File: src/rtl/pattern_order_sequencer_pkg.sv
// pattern_order_pkg: shared types and constants for the pattern order sequencer.
//   state_t         - sequencer FSM states
//   ADDR_W / LEN_W  - per-channel start address / pattern length field widths
//   CH_FIELD_W      - per-channel field stride inside an order entry
//   END_MARKER_DUR  - duration value that marks end of song
//   addr_lsb/len_lsb - bit offsets of channel fields within an order entry
package pattern_order_pkg;

    typedef enum logic [2:0] {
        IDLE,
        FETCH,
        LATCH,
        ARMED,
        PLAYING
    } state_t;

    localparam int ADDR_W         = 5;
    localparam int LEN_W          = 5;
    localparam int CH_FIELD_W     = ADDR_W + LEN_W;
    localparam int END_MARKER_DUR = 0;

    // Entry layout: duration in the LSBs, then {len, addr} per channel, ch0 first.
    function automatic int addr_lsb(input int dur_w, input int ch);
        return dur_w + ch * CH_FIELD_W;
    endfunction

    function automatic int len_lsb(input int dur_w, input int ch);
        return addr_lsb(dur_w, ch) + ADDR_W;
    endfunction

endpackage

File: src/rtl/pattern_order_sequencer_unpack.sv
// order_entry_unpack: combinational slicing of one order-list entry.
// Ports:
//   entry - raw order entry (duration + per-channel fields)
//   dur   - pattern duration in note strobes
//   addr  - per-channel pattern start address, ch0 in LSBs
//   len   - per-channel pattern length, ch0 in LSBs
module order_entry_unpack
    import pattern_order_pkg::*;
#(
    parameter  int NUM_CH  = 3,
    parameter  int DUR_W   = 8,
    localparam int ENTRY_W = DUR_W + NUM_CH * CH_FIELD_W
) (
    input  logic [ENTRY_W-1:0]       entry,
    output logic [DUR_W-1:0]         dur,
    output logic [NUM_CH*ADDR_W-1:0] addr,
    output logic [NUM_CH*LEN_W-1:0]  len
);

    assign dur = entry[DUR_W-1:0];

    for (genvar c = 0; c < NUM_CH; c++) begin : g_ch
        assign addr[c*ADDR_W +: ADDR_W] = entry[addr_lsb(DUR_W, c) +: ADDR_W];
        assign len[c*LEN_W +: LEN_W]    = entry[len_lsb(DUR_W, c) +: LEN_W];
    end

endmodule

File: src/rtl/pattern_order_sequencer.sv
// pattern_order_sequencer: song-level controller for a bank of note_sequencer
// channels. Walks an order-list ROM, prefetches the next entry while the current
// pattern plays, and broadcasts a reload request at each pattern boundary.
// Optional build macro: ORDER_SEQ_LOOP_CNT_EN (saturating end-of-song loop counter).
// Ports:
//   i_clk, i_rst        - clock, synchronous active-high reset
//   i_start / i_stop    - begin playback at position 0 / halt playback
//   i_note_stb          - tick strobe shared with all channels
//   i_loop_pos          - order position to jump to on an end marker
//   o_order_addr        - order ROM address; i_order_data valid one clock later
//   o_new_addr          - per-channel start address of the next pattern
//   o_new_pattern_len   - per-channel length of the next pattern
//   o_new_addr_valid    - reload request; channels reload on valid & i_note_stb
//   o_playing           - high whenever the sequencer is not idle
//   o_order_pos         - order position of the pattern now playing
//   o_error             - sticky; loop target was itself an end marker
//   o_loop_count        - end-marker jumps since start (0 unless macro defined)
module pattern_order_sequencer
    import pattern_order_pkg::*;
#(
    parameter  int NUM_CH   = 3,
    parameter  int ORDER_AW = 6,
    parameter  int DUR_W    = 8,
    localparam int ENTRY_W  = DUR_W + NUM_CH * CH_FIELD_W
) (
    input  logic                      i_clk,
    input  logic                      i_rst,
    input  logic                      i_start,
    input  logic                      i_stop,
    input  logic                      i_note_stb,
    input  logic [ORDER_AW-1:0]       i_loop_pos,
    output logic [ORDER_AW-1:0]       o_order_addr,
    input  logic [ENTRY_W-1:0]        i_order_data,
    output logic [NUM_CH*ADDR_W-1:0]  o_new_addr,
    output logic [NUM_CH*LEN_W-1:0]   o_new_pattern_len,
    output logic                      o_new_addr_valid,
    output logic                      o_playing,
    output logic [ORDER_AW-1:0]       o_order_pos,
    output logic                      o_error,
    output logic [7:0]                o_loop_count
);

    state_t              state;
    logic [ORDER_AW-1:0] pos;
    logic [ORDER_AW-1:0] order_pos;
    logic [DUR_W-1:0]    count;
    logic [ENTRY_W-1:0]  shadow;
    logic [DUR_W-1:0]    shadow_dur;
    logic [DUR_W-1:0]    data_dur;
    logic                jumped;
    logic                error;
    logic                valid;
    logic                is_marker;
    logic                start_go;
    logic                jump_go;

    order_entry_unpack #(
        .NUM_CH (NUM_CH),
        .DUR_W  (DUR_W)
    ) u_unpack (
        .entry (shadow),
        .dur   (shadow_dur),
        .addr  (o_new_addr),
        .len   (o_new_pattern_len)
    );

    assign data_dur  = i_order_data[DUR_W-1:0];
    assign is_marker = (data_dur == DUR_W'(END_MARKER_DUR));
    assign start_go  = (state == IDLE) && i_start && !i_stop;
    assign jump_go   = (state == LATCH) && !i_stop && is_marker && !jumped;

    // count holds the strobes still owed by the current pattern after the
    // boundary strobe; strobes during a prefetch are still counted, and a
    // prefetch that completes with count already 0 arms immediately.
    always_ff @(posedge i_clk) begin
        if (i_rst) begin
            state     <= IDLE;
            pos       <= '0;
            order_pos <= '0;
            count     <= '0;
            shadow    <= '0;
            jumped    <= 1'b0;
            error     <= 1'b0;
            valid     <= 1'b0;
        end else if (i_stop) begin
            state <= IDLE;
            valid <= 1'b0;
        end else begin
            valid <= 1'b0;
            unique case (state)
                IDLE: begin
                    if (start_go) begin
                        state  <= FETCH;
                        pos    <= '0;
                        count  <= '0;
                        jumped <= 1'b0;
                        error  <= 1'b0;
                    end
                end
                FETCH: begin
                    state <= LATCH;
                    if (i_note_stb && count != '0) count <= count - 1'b1;
                end
                LATCH: begin
                    shadow <= i_order_data;
                    if (i_note_stb && count != '0) count <= count - 1'b1;
                    if (jump_go) begin
                        pos    <= i_loop_pos;
                        jumped <= 1'b1;
                        state  <= FETCH;
                    end else if (is_marker) begin
                        error <= 1'b1;
                        state <= IDLE;
                    end else if (count == '0) begin
                        jumped <= 1'b0;
                        state  <= ARMED;
                        valid  <= 1'b1;
                    end else begin
                        jumped <= 1'b0;
                        state  <= PLAYING;
                    end
                end
                ARMED: begin
                    if (i_note_stb) begin
                        count     <= shadow_dur - 1'b1;
                        order_pos <= pos;
                        pos       <= pos + 1'b1;
                        jumped    <= 1'b0;
                        state     <= FETCH;
                    end else begin
                        valid <= 1'b1;
                    end
                end
                PLAYING: begin
                    if (count == '0) begin
                        state <= ARMED;
                        valid <= 1'b1;
                    end else if (i_note_stb) begin
                        count <= count - 1'b1;
                    end
                end
                default: state <= IDLE;
            endcase
        end
    end

    assign o_order_addr     = pos;
    assign o_new_addr_valid = valid;
    assign o_playing        = (state != IDLE);
    assign o_order_pos      = order_pos;
    assign o_error          = error;

`ifdef ORDER_SEQ_LOOP_CNT_EN
    logic [7:0] loop_cnt;

    always_ff @(posedge i_clk) begin
        if (i_rst) begin
            loop_cnt <= '0;
        end else if (start_go) begin
            loop_cnt <= '0;
        end else if (jump_go && loop_cnt != 8'hFF) begin
            loop_cnt <= loop_cnt + 8'd1;
        end
    end

    assign o_loop_count = loop_cnt;
`else
    assign o_loop_count = '0;
`endif

endmodule

File: config.mk
export PLATFORM = ihp-sg13g2
export DESIGN_NAME = pattern_order_sequencer
export DESIGN_NICKNAME = d
export VERILOG_FILES = /design/src/rtl/pattern_order_sequencer_pkg.sv /design/src/rtl/pattern_order_sequencer_unpack.sv /design/src/rtl/pattern_order_sequencer.sv
export SDC_FILE = /design/constraint.sdc
export NUM_CORES = 1
export LEC_CHECK = 0
export BUFFER_PORTS_ARGS = -buffer_cell sg13g2_buf_2
export CAP_MARGIN = 15
export CORE_MARGIN = 18
export CORE_UTILIZATION = 54
export DETAILED_ROUTE_END_ITERATION = 7
export GPL_TIMING_DRIVEN = 0
export PLACE_DENSITY = 0.82
export RECOVER_POWER = 100
export SLEW_MARGIN = 30
export SYNTH_ARGS = -nofsm -noshare
export SYNTH_HDL_FRONTEND = slang
export SYNTH_SLANG_ARGS = --single-unit
File: constraint.sdc
create_clock -name i_clk -period 1.32 [get_ports i_clk]
set_input_delay 0.066 -clock i_clk [delete_from_list [all_inputs] [get_ports i_clk]]
set_output_delay 0.066 -clock i_clk [all_outputs]
set_load 0.1 [all_outputs]
# After elaboration in Yosys (flattened, before gate mapping)
# Cells that the tools add are included.
# word_totals
wordCells	81
output_inout_bits	53
latch_bits	0
romBits	0
n_memories	0
input_bits	49
reg_bits	64
ramBits	0
# classes
bitwise_logic	1
magnitude_cmp	0
shifts	0
div	0
n_mul	0
n_reduce_logical	25
addsub	3
n_eq_ne	14
mux	30
# ops
cell	count
$mux W8	5
$pmux W8 S4	1
$mux W3	6
$mux W6	3
$pmux W6 S3	1
$logic_not A8 Y1	2
$ne A2 B2 Y1 const B	8
$sub A8 B1 Y8 const B	2
$pmux W3 S5	1
$reduce_and A5 Y1	3
$mux W1	10
$reduce_bool A8 Y1	1
$reduce_and A7 Y1	1
$add A6 B1 Y6 const B	1
$eq A3 B2 Y1 const B	2
$logic_and A1 B1 Y1	6
$pmux W1 S3	2
$reduce_and A3 Y1	2
$reduce_bool A3 Y1	2
$reduce_bool A4 Y1	1
$reduce_or A2 Y1	2
$eq A3 B1 Y1 const B	1
$eq A3 B3 Y1 const B	1
$logic_not A3 Y1	1
7 further kinds	8

# Logic depth before layout (Yosys ltp)
# Gate-level depths: netlist of the first run.
# depth
ltp_word	6
depth_mapped	8
ltp_nobuf	6

# Cells and area by module
# Synthesis of the first run repeated with hierarchy kept, for this count alone.
# hier_totals
hier_cells	446
area_unflattened_um2	6558.9
# modules_own_cells
module	n_inst	area_per_inst_um2	cells_each	seq_area_each_um2
pattern_order_sequencer	1	6283.1	408	3135.3
order_entry_unpack	1	275.8	38	0.0

# Least setup slack after synthesis of the first run
# No wires, ideal clock.
# synth_path
path_type	reg2reg
start	reg pos[0], in the netlist o_order_addr[0]
end	reg pos[5], in the netlist o_order_addr[5]
path_buffers	1
stages_incl_launch_ff	7
setup_slack_ns	-0.019
period_less_slack_ns	1.339
required_ns	1.194
arrival_time_ns	1.213
setup_ns	0.126
cell_sequence	dfrbpq_1 -> buf_1 -> nand4_1 -> nor3_1 -> mux2_1 -> nand3_1 -> a21oi_1
# synth_via
elab_chain_len	3
# synth_lines
item	line_no	rtl
from (decl)	pattern_order_sequencer.sv:44	logic [ORDER_AW-1:0] pos;
from (signal assigned)	pattern_order_sequencer.sv:108	pos <= i_loop_pos;
from (signal assigned)	pattern_order_sequencer.sv:127	pos <= pos + 1'b1;
$add A6 B1 Y6	pattern_order_sequencer.sv:127	
$mux W6	pattern_order_sequencer.sv:124	if (i_note_stb) begin
$pmux W6 S3	pattern_order_sequencer.sv:90	unique case (state)
# Every way passes these cells. The select of a mux whose other input is x is not followed.
# A chain may end at the register's enable or synchronous reset.

# Final worst setup path of the first run
# layout_path
start	reg state[2]
end	reg count[7]
# layout_via
elab_chain_len	5
word_cells_on_any_way	16
cone_classes	eq/ne (9); mux (1); reduce/logical (6)
# layout_lines
item	line_no	rtl
from (decl)	pattern_order_sequencer.sv:43	state_t state;
from (signal assigned)	pattern_order_sequencer.sv:77	state <= IDLE;
from (signal assigned)	pattern_order_sequencer.sv:86	state <= IDLE;
from (signal assigned)	pattern_order_sequencer.sv:93	state <= FETCH;
$logic_not A3 Y1	pattern_order_sequencer.sv:69, pattern_order_sequencer.sv:90	
$logic_and A1 B1 Y1 (2 in a row)	pattern_order_sequencer.sv:69	assign start_go = (state == IDLE) && i_start && !i_stop;
$ne A2 B2 Y1 (no line)	--	
$reduce_and A7 Y1 (no line)	--	
to (signal assigned)	pattern_order_sequencer.sv:102	if (i_note_stb && count != '0) count <= count - 1'b1;
to (signal assigned)	pattern_order_sequencer.sv:106	if (i_note_stb && count != '0) count <= count - 1'b1;
to (signal assigned)	pattern_order_sequencer.sv:125	count <= shadow_dur - 1'b1;
to (decl)	pattern_order_sequencer.sv:46	logic [DUR_W-1:0] count;
# Several ways; a longest one is shown, not always the timed one.

==> results.md, run 1 <==
* Port buffer count at 93
* Clock sinks at 64
* Clock slew at reported path FFs at 30 ps
* Pin count of the biggest net entering global routing at 17
* Max cap viols at 0
* Critical path class: reg2reg
* Grt ovf at 0
* CTS buffer count at 17
* Final #Nets at between 700 and 800
* Internal power at around 4100 uW
* Initial antenna violation count at 0
* Proportion of layout cells with a drive suffix above 1 at 16.5%
* Global-route wire length before repair at roughly 26 mm
* Failing checks: design-rule violations, max-fanout violations
* Tap Cells at 0
* Max Freq at 773 MHz
* Status: finished, violations left
* Rows at 28
* Clock Path Buffers at 2
* DP Area at approximately 8000 sq um
* DIE HEIGHT at between 100 and 150 um
* VDD IR max at 0.0117 V
* Worst-Skew Late Latency at between 300 and 400 ps
* Finished Core Util at between 80% and 90%
* Syn Area/Cell at approximately 15 sq um
* PD cells at approximately 550 nW/um^2
* Grt Metal4 use at between 1 and 1.5%
* Post-synth top cells: nand2_1 (102), dfrbpq_1 (64), a21oi_1 (63)
* Synth area leaders: dfrbpq_1 (48%), nand2_1 (11%), a21oi_1 (8.8%), buf_1 (6.0%), a21o_1 (2.9%)
* Total GRT Usage at between 10 and 15%
* Sequential cell area fraction in the yosys report at 48.4%
* Vias in the first global route at 3813
* Gp weighted congestion at between 0.5 and 0.6
* P_sw at between 1000 and 1500 uW
* TritonCTS clock tree: built
* Share of Yosys cell area claimed by the top area cell type at about half
* Worst path arrival time at 1510 ps
* Area grow syn2layout at 45.8%
* Metal4 Wirelength at ~1.4 mm
* CTS HTree Levels at 4
* Metal3 Use GR at around 14%
* Fin crit period at ~1300 ps
* Post-DP HPWL at 11.1 mm
* ANT nets after route at 0
* Non-filler cells, final at roughly 710
* Wl on Metal2 at 9.52 mm
* Max-fanout violation count at 1
* Worst min path class: in2reg
* Via Count at approximately 4.0k
* Worst-Margin Slew at approximately 460 ps
* Drt wl/cell at between 20 and 25 um
* Starting Density at between 50 and 60%
* Leak Pwr at 0.201 uW
* Final period util at a little over nine tenths
* Slew Viols, Final at 0
* Top_reg_cell synth: dfrbpq_1
* Clk Tree Root Cell: buf_4
* DRC viols at 2
* Relative slew slack at 81.8%
* Flop pwr share at between 50% and 60%
* Design Area, Final at about 9400 sq um
* Switching Share at a little over a fifth
* Pre-CTS setup slack at -340 ps
* Comb pwr share at between 10% and 20%
* Yosys reg bits at 64
* Ports at ~100
* Clock power frac at between 30% and 40%
* Synth area leader: dfrbpq_1
* Routed wl Metal3 at about 6.4 mm
* Startpoint Class: flip-flop
* Post-DR vias/cell at 5.65
* Worst-path maximum fanout at 8
* Final wirelength at approximately 17 mm
* Most numerous cell in the Yosys netlist: nand2_1
* Cell Area, Synth at ~6500 sq um
* Setup violators final at 0
* Busiest grt layer: Metal2
* Cells after synthesis at 436
* Total die area at 21200 sq um
* Pre-antenna DRT Iters at 8
* Final hold violations at 0
* Synth Warn # at 1
* DRT iter0 DRCs at slightly below 400
* Number of library cell types mapped by synthesis at 36
* Setup ws final at ~26 ps
* Diode count at 0
* Core area at between 10000 and 15000 sq um
* Metal2 track demand over resource at 31.0%
* Clock Skew at around 23 ps
* CP Data Required Time at 1530 ps
* Cells after DPL at roughly 620
* Die width at ~150 um
* Worst setup EP type: flip-flop
==> state kept, by name, summed over array words and instances (netlist names) <==
register	count
count	8
jumped	1
o_error	1
o_new_addr_valid	1
o_order_addr	6
o_order_pos	6
shadow	38
state	3
==> layout by cell type (no fill, tap or decap), types with 2 or more instances in the layout <==
cell type      netlist  layout
nor3_2               2       3
o21ai_1             17      17
nand2_1            102      98
nor2b_1              2       2
buf_4                3       4
xnor2_1              5       5
mux2_1               4       4
nor2_1              12      12
inv_1               11      11
a22oi_1              3       3
and2_2               0       4
buf_8                2      27
inv_2                2       2
nand2_2              0       4
a21o_1              15      14
xor2_1               3       3
tiehi                1      64
dlygate4sd3_1        0      40
nand3b_1             5       5
and2_1               7       3
tielo                1       8
nand4_1              5       5
a21oi_1             63      56
a21oi_2              1       8
a221oi_1             3       3
or2_1                3       3
nand3_1             12      12
nor3_1               9       8
buf_2                5      57
dfrbpq_1            64      61
or4_1                3       3
buf_1               54     143
dfrbpq_2             0       3
nand2b_1             8       8
nor4_2               3       4
==> per-stage QoR <==
step,hold slack (ps),TNS [ps],power [uW]
after floorplan,172,0,3220
after global placement,237,0,3360
after detailed placement,240,-6270,3390
after CTS,7.43,0,5120
after global routing,5.16,-10.7,5340
final,18.6,0,5170
==> final timing paths <==
path                            depth (start not counted)         end       start  slack [ps]
worst max-delay path                                    9    count[7]    state[2]          30
worst min-delay path                                    4     o_error     i_start          20
worst max register to register                          9    count[7]    state[2]          30
worst min register to register                          2  shadow[36]  shadow[36]         290
==> timing repair <==
item | CTS | global route
setup endpoints to repair | 54 | 48
setup buffers | 13 | 10
gates resized for setup | 19 | 35
pin swaps | 4 | 10
hold buffers | 40 | 0
hold endpoints to repair | 42 | 0
==> layout make-up <==
class	instances	area (sq um)
repair buffers	178	1890
fillers	450	2080
multi-input cells	293	2810
inverters	13	74.4
tie cells	72	523
flip-flops and latches	64	3140
clock buffers	32	501
plain buffers	61	512
==> critical path: stages (launching register included) <==
cell,delay (ps)
dfrbpq_2,190
buf_8,70
buf_8,80
nand3b_1,150
buf_1,120
and2_2,100
a21o_2,170
buf_8,90
and3_1,80
a21o_1,100
==> per-layer routing <==
layer | part of all wire (%) | vias to the layer above
Metal1 | - | 1957
Metal2 | 55 | 1864
Metal3 | 37 | 208
Metal4 | 8.2 | 0
Metal5 | 0 | -
==> power by group through the flow <==
stage | Sequential [uW] | Combinational, uW | Clock, uW
floorplan | 2760 | 462 | 0
global placement | 2760 | 605 | 0
detailed placement | 2760 | 634 | 0
CTS | 2730 | 741 | 1650
global route | 2730 | 858 | 1750
finish | 2730 | 799 | 1640
==> kinds of logic (layout without fill, tap and decap cells) <==
kind of cell / after synthesis / after routing / synth area share [%]
AOI/OAI and AO/OA: 102 / 102 / 15.5
xor gates and xnor gates: 8 / 8 / 1.79
buffers and inverters: 77 / 284 / 9.29
DFF: 64 / 64 / 48.4
muxes: 4 / 4 / 1.12
other: 2 / 72 / 0.224
and+or+nand+nor: 179 / 179 / 23.7
No activity file was read; power rests on OpenSTA's default activity.
==> run 2, diff against run 1 <==
Settings changed: BUFFER_PORTS_ARGS -buffer_cell sg13g2_buf_2 to default, CORE_UTILIZATION 54 to 60, CTS_BUF_LIST from default to sg13g2_buf_2, DONT_BUFFER_PORTS from default to 1, PLACE_DENSITY 0.82 to 0.79.
==> run 2 against run 1 <==
The run ends with max-fanout violations, negative setup slack unresolved. Global-route usage decreased by 0.12 points. Routed wire length decreased by 12%. Core utilization decreased by 0.27 points. Sequential cell count unchanged. Critical path depth decreased by 1. Setup slack got worse by 31 ps. Register-to-register slack got worse by 30 ps. Worst hold slack improved by 8.2 ps. Critical path type unchanged.
==> results.md, run 2 (synthesis results as in run 1) <==
* Slew Viols, Final at 0 (unchanged)
* Status: finished, violations left
* Busiest grt layer: Metal2
* Tap Cells at 0 (unchanged)
* CP max-delay cell: dfrbpq_2
* Final #Nets at 664 (-11%)
* Final period util at 100% (+2.4 points)
* Max FFs per register at 38 (unchanged)
* TritonCTS clock tree: built
* Vias in the first global route at 3488 (-8.5%)
* Most frequent cells in the layout: nand2_1 (100), buf_1 (81), tiehi (64), a21oi_1 (63), dfrbpq_1 (57)
* Power Total at 4400 uW (-15%)
* Startpoint Class: flip-flop
* Final wirelength at 15.4 mm (-12%)
* DRC viols at 0 (-2)
* DRT iter0 DRCs at 357 (-9.2%)
* Grt Metal4 use at 0.0239% (-1.3 points)
* Leak Pwr at 0.184 uW (-8.2%)
* Post-DR vias/cell at 5.69 (+0.71%)
* VDD IR max at 0.00783 V (-33%)
* Total GRT Usage at 10.9% (-0.12 points)
* Max Freq at 754 MHz (-2.3%)
* Clock Skew at 10.9 ps (-12.4 ps)
* Max-fanout violation count at 1 (unchanged)
* CTS HTree Levels at 4 (unchanged)
* Via Count at 3574 (-11%)
* RSZ-0062 raised after global routing: yes
* Worst path arrival time at 1530 ps (+20 ps)
* Relative slew slack at 80.4% (-1.4 points)
* DIE HEIGHT at 140 um (-3.9%)
* Max cap viols at 0 (unchanged)
* Reg with most FFs: shadow
* Global-route wire length before repair at 23.8 mm (-9.2%)
* Drt wl/cell at 24.5 um (+0.34%)
* Clock sinks at 64 (unchanged)
* Critical path cell sequence: buf_8 -> buf_16 -> nand4_1 -> buf_1 -> nor3_2 -> mux2_1 -> nand3_1 -> a21oi_1
* Critical path class: reg2reg
* Worst setup EP type: flip-flop
* Metal3 Use GR at 15.2% (+1.1 points)
* Worst-Skew Late Latency at 330 ps (-20 ps)
* Worst-Margin Slew at 491 ps (+34.7 ps)
* Register area at 3150 sq um (+0.23%)
* PD cells at 509 nW/um^2 (-6.8%)
* CP peak stage delay at 350 ps (+160 ps)
* Diode count at 0 (unchanged)
* CP Data Required Time at 1520 ps (about the same)
* Proportion of layout cells with a drive suffix above 1 at 12.6% (-4.0 points)
* Failing checks: max-fanout violations, negative setup slack
* FILL cells at 399 (-11%)
* Area of the multi-input gates at 2770 sq um (-1.4%)
* Setup violators final at 1 (+1)
* Worst min path class: in2reg
* Total die area at 19600 sq um (-7.6%)
* Starting Density at 61.2% (+5.0 points)
* Pre-antenna DRT Iters at 4 (-4)
* Port buffer count at 0 (-100%)
* Initial antenna violation count at 0 (unchanged)
* Final hold violations at 0 (unchanged)
* Ports at 102 (unchanged)
* Pin count of the biggest net entering global routing at 17 (unchanged)
* Fin crit period at 1330 ps (+31.1 ps)
* Worst hold slack at 26.9 ps (+8.24 ps)
* Clock Path Buffers at 2 (unchanged)
* Finished Core Util at 81.7% (-0.27 points)
* CTS buffer count at 17 (unchanged)
* Die width at 140 um (-3.9%)
* Worst Path Buf+Inv at 3 (-1)
* Gp weighted congestion at 0.541 (-2.3%)
* Area grow syn2layout at 33.3%
* Clk Tree Root Cell: buf_2
* Worst-path maximum fanout at 6 (-2)
* Post-DP HPWL at 10.4 mm (-6.3%)
* Grt ovf at 0 (unchanged)
* Most common cell after layout, fill and taps aside: nand2_1
* Clock slew at reported path FFs at 60 ps (+30 ps)
* ANT nets after route at 0 (unchanged)
* Setup ws final at -5.39 ps (-31.1 ps)
* Cell family with most CP delay: flip-flops
* Core area at 10600 sq um (-8.2%)
* Top flop regs: shadow (38), count (8)
* Rows at 27 (-3.6%)
* Metal2 track demand over resource at 30.4% (-0.66 points)
-- run 2: cell count changes in the layout (fill, tap and decap cells not counted), sizes merged --
cell,delta
buf,-95
dlygate4sd3,+10
-- run 2: routing by layer --
metal | wire length, um | up-vias | part of all wire (%)
Metal5 | 0 | - | 0
Metal4 | 946 | 0 | 6.2
Metal3 | 5910 | 163 | 38
Metal2 | 8510 | 1633 | 55
Metal1 | - | 1778 | -
-- run 2: cell type report --
| class | count | area share, % |
|---|---|---|
| Inverter | 13 | 0.903 |
| Tie cell | 72 | 6.05 |
| Timing Repair Buffer | 93 | 15.3 |
| Buffer | 61 | 5.94 |
| Sequential cell | 64 | 36.4 |
| Multi-Input combinational cell | 293 | 32.0 |
| Clock buffer | 32 | 3.36 |
-- run 2: repair_timing --
item,CTS,global route
hold buffers,50,0
pin swaps,8,15
setup endpoints to repair,54,44
setup buffers,11,8
gates resized for setup,31,21
endpoints found under the hold margin,55,0
-- run 2: path summary, 6_finish.rpt --
check / startpoint / slack (ps) / depth (start not counted) / end
worst max-delay path: o_order_addr[0] / -5 / 8 / o_order_addr[5]
worst min-delay path: i_start / 30 / 4 / jumped
worst max register to register: o_order_addr[0] / -5 / 8 / o_order_addr[5]
worst min register to register: shadow[8] / 300 / 2 / shadow[8]
-- run 2: through the flow --
| stage | setup TNS, ps | cells | cell area [sq um] | worst slack (ps) |
|---|---|---|---|---|
| 2_1_floorplan | 0 | 506 | 6990 | 50.6 |
| 3_3_place_gp | -168 | 506 | 6990 | -91.4 |
| 3_5_place_dp | -6700 | 530 | 7170 | -346 |
| 4_1_cts | 0 | 622 | 8460 | 1.71 |
| 5_1_grt | -180 | 628 | 8640 | -69.5 |
| 6_report | -5.39 | 628 | 8640 | -5.39 |
-- run 2: power breakdown --
part	total (uW)	switching, uW	internal, uW
combinational	721	435	287
clock	954	489	465
sequential	2730	43.6	2680
-- run 2: worst reg2reg max path: stages (launching register included) --
cell and delay [ps]:
dfrbpq_2 350, buf_8 140, buf_16 70, nand4_1 110, buf_1 120, nor3_2 110
mux2_1 130, nand3_1 90, a21oi_1 90
==> run 3, diff against run 2 <==
Settings changed: CORE_MARGIN 18 to 30.
==> run 3 against run 2 <==
The run ends with max-fanout violations unresolved. Routed wire length up 8.9%. Combinational power up 3%. Sequential cell count unchanged. Core utilization up 1.4 points. Non-clock buffer count up 12. Register-to-register slack better by 30 ps. Worst hold slack better by 72 ps. Clock-buffer cell count unchanged. Global-route usage down 2.6 points. Power up 0.22%. Critical path depth unchanged. Clock skew up 2.5 ps. Largest cell class unchanged.
==> results.md, run 3 (synthesis results as in run 1) <==
* Post-DP HPWL at 11.2 mm (+8.0%)
* Via Count at 3588 (+0.39%)
* Worst-Margin Slew at 500 ps (+8.92 ps)
* Port buffer count at 0 (unchanged)
* Post-DR vias/cell at 5.61 (-1.5%)
* Slew Viols, Final at 0 (unchanged)
* VDD IR max at 0.00569 V (-27%)
* Failing checks: max-fanout violations
* Relative slew slack at 80.1% (-0.36 points)
* Proportion of layout cells with a drive suffix above 1 at 13.6% (+1.0 points)
* CP peak stage delay at 350 ps (about the same)
* Most common cell after layout, fill and taps aside: nand2_1
* Clock Skew at 13.4 ps (+2.49 ps)
* Critical path cell sequence: buf_8 -> buf_16 -> nand4_1 -> buf_1 -> buf_1 -> o21ai_1 -> a21o_1 -> a21oi_1
* Clk Tree Root Cell: buf_2
* Leak Pwr at 0.179 uW (-2.7%)
* Pre-antenna DRT Iters at 4 (unchanged)
* Vias in the first global route at 3441 (-1.3%)
* Final #Nets at 676 (+1.8%)
* Area grow syn2layout at 35.6%
* Reg with most FFs: shadow
* Status: finished, violations left
* Ports at 102 (unchanged)
* Diode count at 0 (unchanged)
* Worst hold slack at 99.0 ps (+72.1 ps)
* Core area at 10600 sq um (unchanged)
* Top flop regs: shadow (38), count (8)
* Pin count of the biggest net entering global routing at 17 (unchanged)
* Max Freq at 770 MHz (+2.1%)
* RSZ-0062 raised after global routing: yes
* CTS HTree Levels at 4 (unchanged)
* Cell family with most CP delay: buffers and inverters
* PD cells at 502 nW/um^2 (-1.5%)
* Worst-Skew Late Latency at 330 ps (about the same)
* Most frequent CP cell: buf_1
* Drt wl/cell at 26.1 um (+6.9%)
* CP max-delay cell: dfrbpq_2
* Total die area at 26900 sq um (+37%)
* DIE HEIGHT at 164 um (+17%)
* Worst Path Buf+Inv at 4 (+1)
* Worst setup EP type: flip-flop
* Internal power at 3450 uW (+0.40%)
* Switching Share at 21.9% (-0.13 points)
* Grt ovf at 0 (unchanged)
* Final wirelength at 16.7 mm (+8.9%)
* Global-route wire length before repair at 24.2 mm (+1.7%)
* Final period util at 98.4% (-2.0 points)
* DRC viols at 0 (unchanged)
* ANT nets after route at 0 (unchanged)
* Max cap viols at 0 (unchanged)
* Clock sinks at 64 (unchanged)
* Fin crit period at 1300 ps (-26.7 ps)
* Final hold violations at 0 (unchanged)
* Rows at 27 (unchanged)
* Finished Core Util at 83.1% (+1.4 points)
* DRT iter0 DRCs at 288 (-19%)
* Clock Path Buffers at 2 (unchanged)
* Max-fanout violation count at 1 (unchanged)
* Most frequent cells in the layout: nand2_1 (99), buf_1 (88), tiehi (64), a21oi_1 (60), dfrbpq_1 (58)
* Worst path arrival time at 1510 ps (-20 ps)
* Initial antenna violation count at 0 (unchanged)
* CP Data Required Time at 1530 ps (about the same)
* Cells after DPL at 530 (unchanged)
* Flop pwr share at 61.8% (about the same)
* Clock slew at reported path FFs at 70 ps (about the same)
* Max FFs per register at 38 (unchanged)
* TritonCTS clock tree: built
* Die width at 164 um (+17%)
* Worst-path maximum fanout at 4 (-2)
* Setup violators final at 0 (-1)
* Clock power frac at 21.4% (-0.3 points)
* Gp weighted congestion at 0.541 (about the same)
* Starting Density at 61.2% (unchanged)
* Critical path class: reg2reg
* Worst min path class: in2reg
* Total GRT Usage at 8.28% (-2.6 points)
* Startpoint Class: flip-flop
* Comb pwr share at 16.8% (+0.4 points)
* CTS buffer count at 17 (unchanged)
* P_sw at 964 uW (-0.39%)
* Non-filler cells, final at 640 (+1.9%)
* Power Total at 4410 uW (+0.22%)
* Tap Cells at 0 (unchanged)
## run 3: power groups by stage
stage / Combinational, uW / Sequential, uW / Clock (uW)
final: 740 / 2730 / 946
after global routing: 793 / 2720 / 1040
after CTS: 677 / 2720 / 964
after detailed placement: 547 / 2770 / 0
after global placement: 523 / 2770 / 0
after floorplan: 462 / 2760 / 0
## run 3: cell type report
| cell class | count | area (sq um) |
|---|---|---|
| clock buffers | 32 | 290 |
| inverters | 13 | 78.0 |
| repair buffers | 105 | 1430 |
| multi-input cells | 293 | 2790 |
| fillers | 386 | 1790 |
| tie cells | 72 | 523 |
| flip-flops and latches | 64 | 3150 |
| plain buffers | 61 | 532 |
## run 3: per-layer routing
layer   share of wire [%]  global-route usage [%]  up-vias  wire, um
Metal4                5.6                   0.355        2       937
Metal2                 55                    22.8     1634      9260
Metal5              0.018                       0        -         3
Metal3                 39                    11.3      154      6540
Metal1                  -                       -     1798         -
## run 3: what timing repair did
item	in CTS	in global routing
endpoints found under the hold margin	55	3
resized for setup	30	33
endpoints found under the setup margin	53	41
pin swaps	8	16
setup buffers	18	16
hold buffers	49	1
## run 3: final timing paths
kind	slack, ps	startpoint	to	cells past startpoint
max	20	o_order_addr[0]	o_order_addr[5]	8
min	100	i_stop	state[1]	4
max reg2reg	20	o_order_addr[0]	o_order_addr[5]	8
min reg2reg	310	shadow[32]	shadow[32]	2
## run 3: tightest hold or removal path: stages
cell     delay [ps]
nor2b_1          50
o21ai_1          90
a22oi_1         130
a21oi_1          70
## run 3: through the flow
stage	setup WS [ps]	TNS, ps	area, sq um
2_1_floorplan	50.6	0	6990
3_3_place_gp	-105	-203	6990
3_5_place_dp	-337	-6620	7170
4_1_cts	3.82	0	8500
5_1_grt	-44.9	-248	8790
6_report	21.3	0	8790
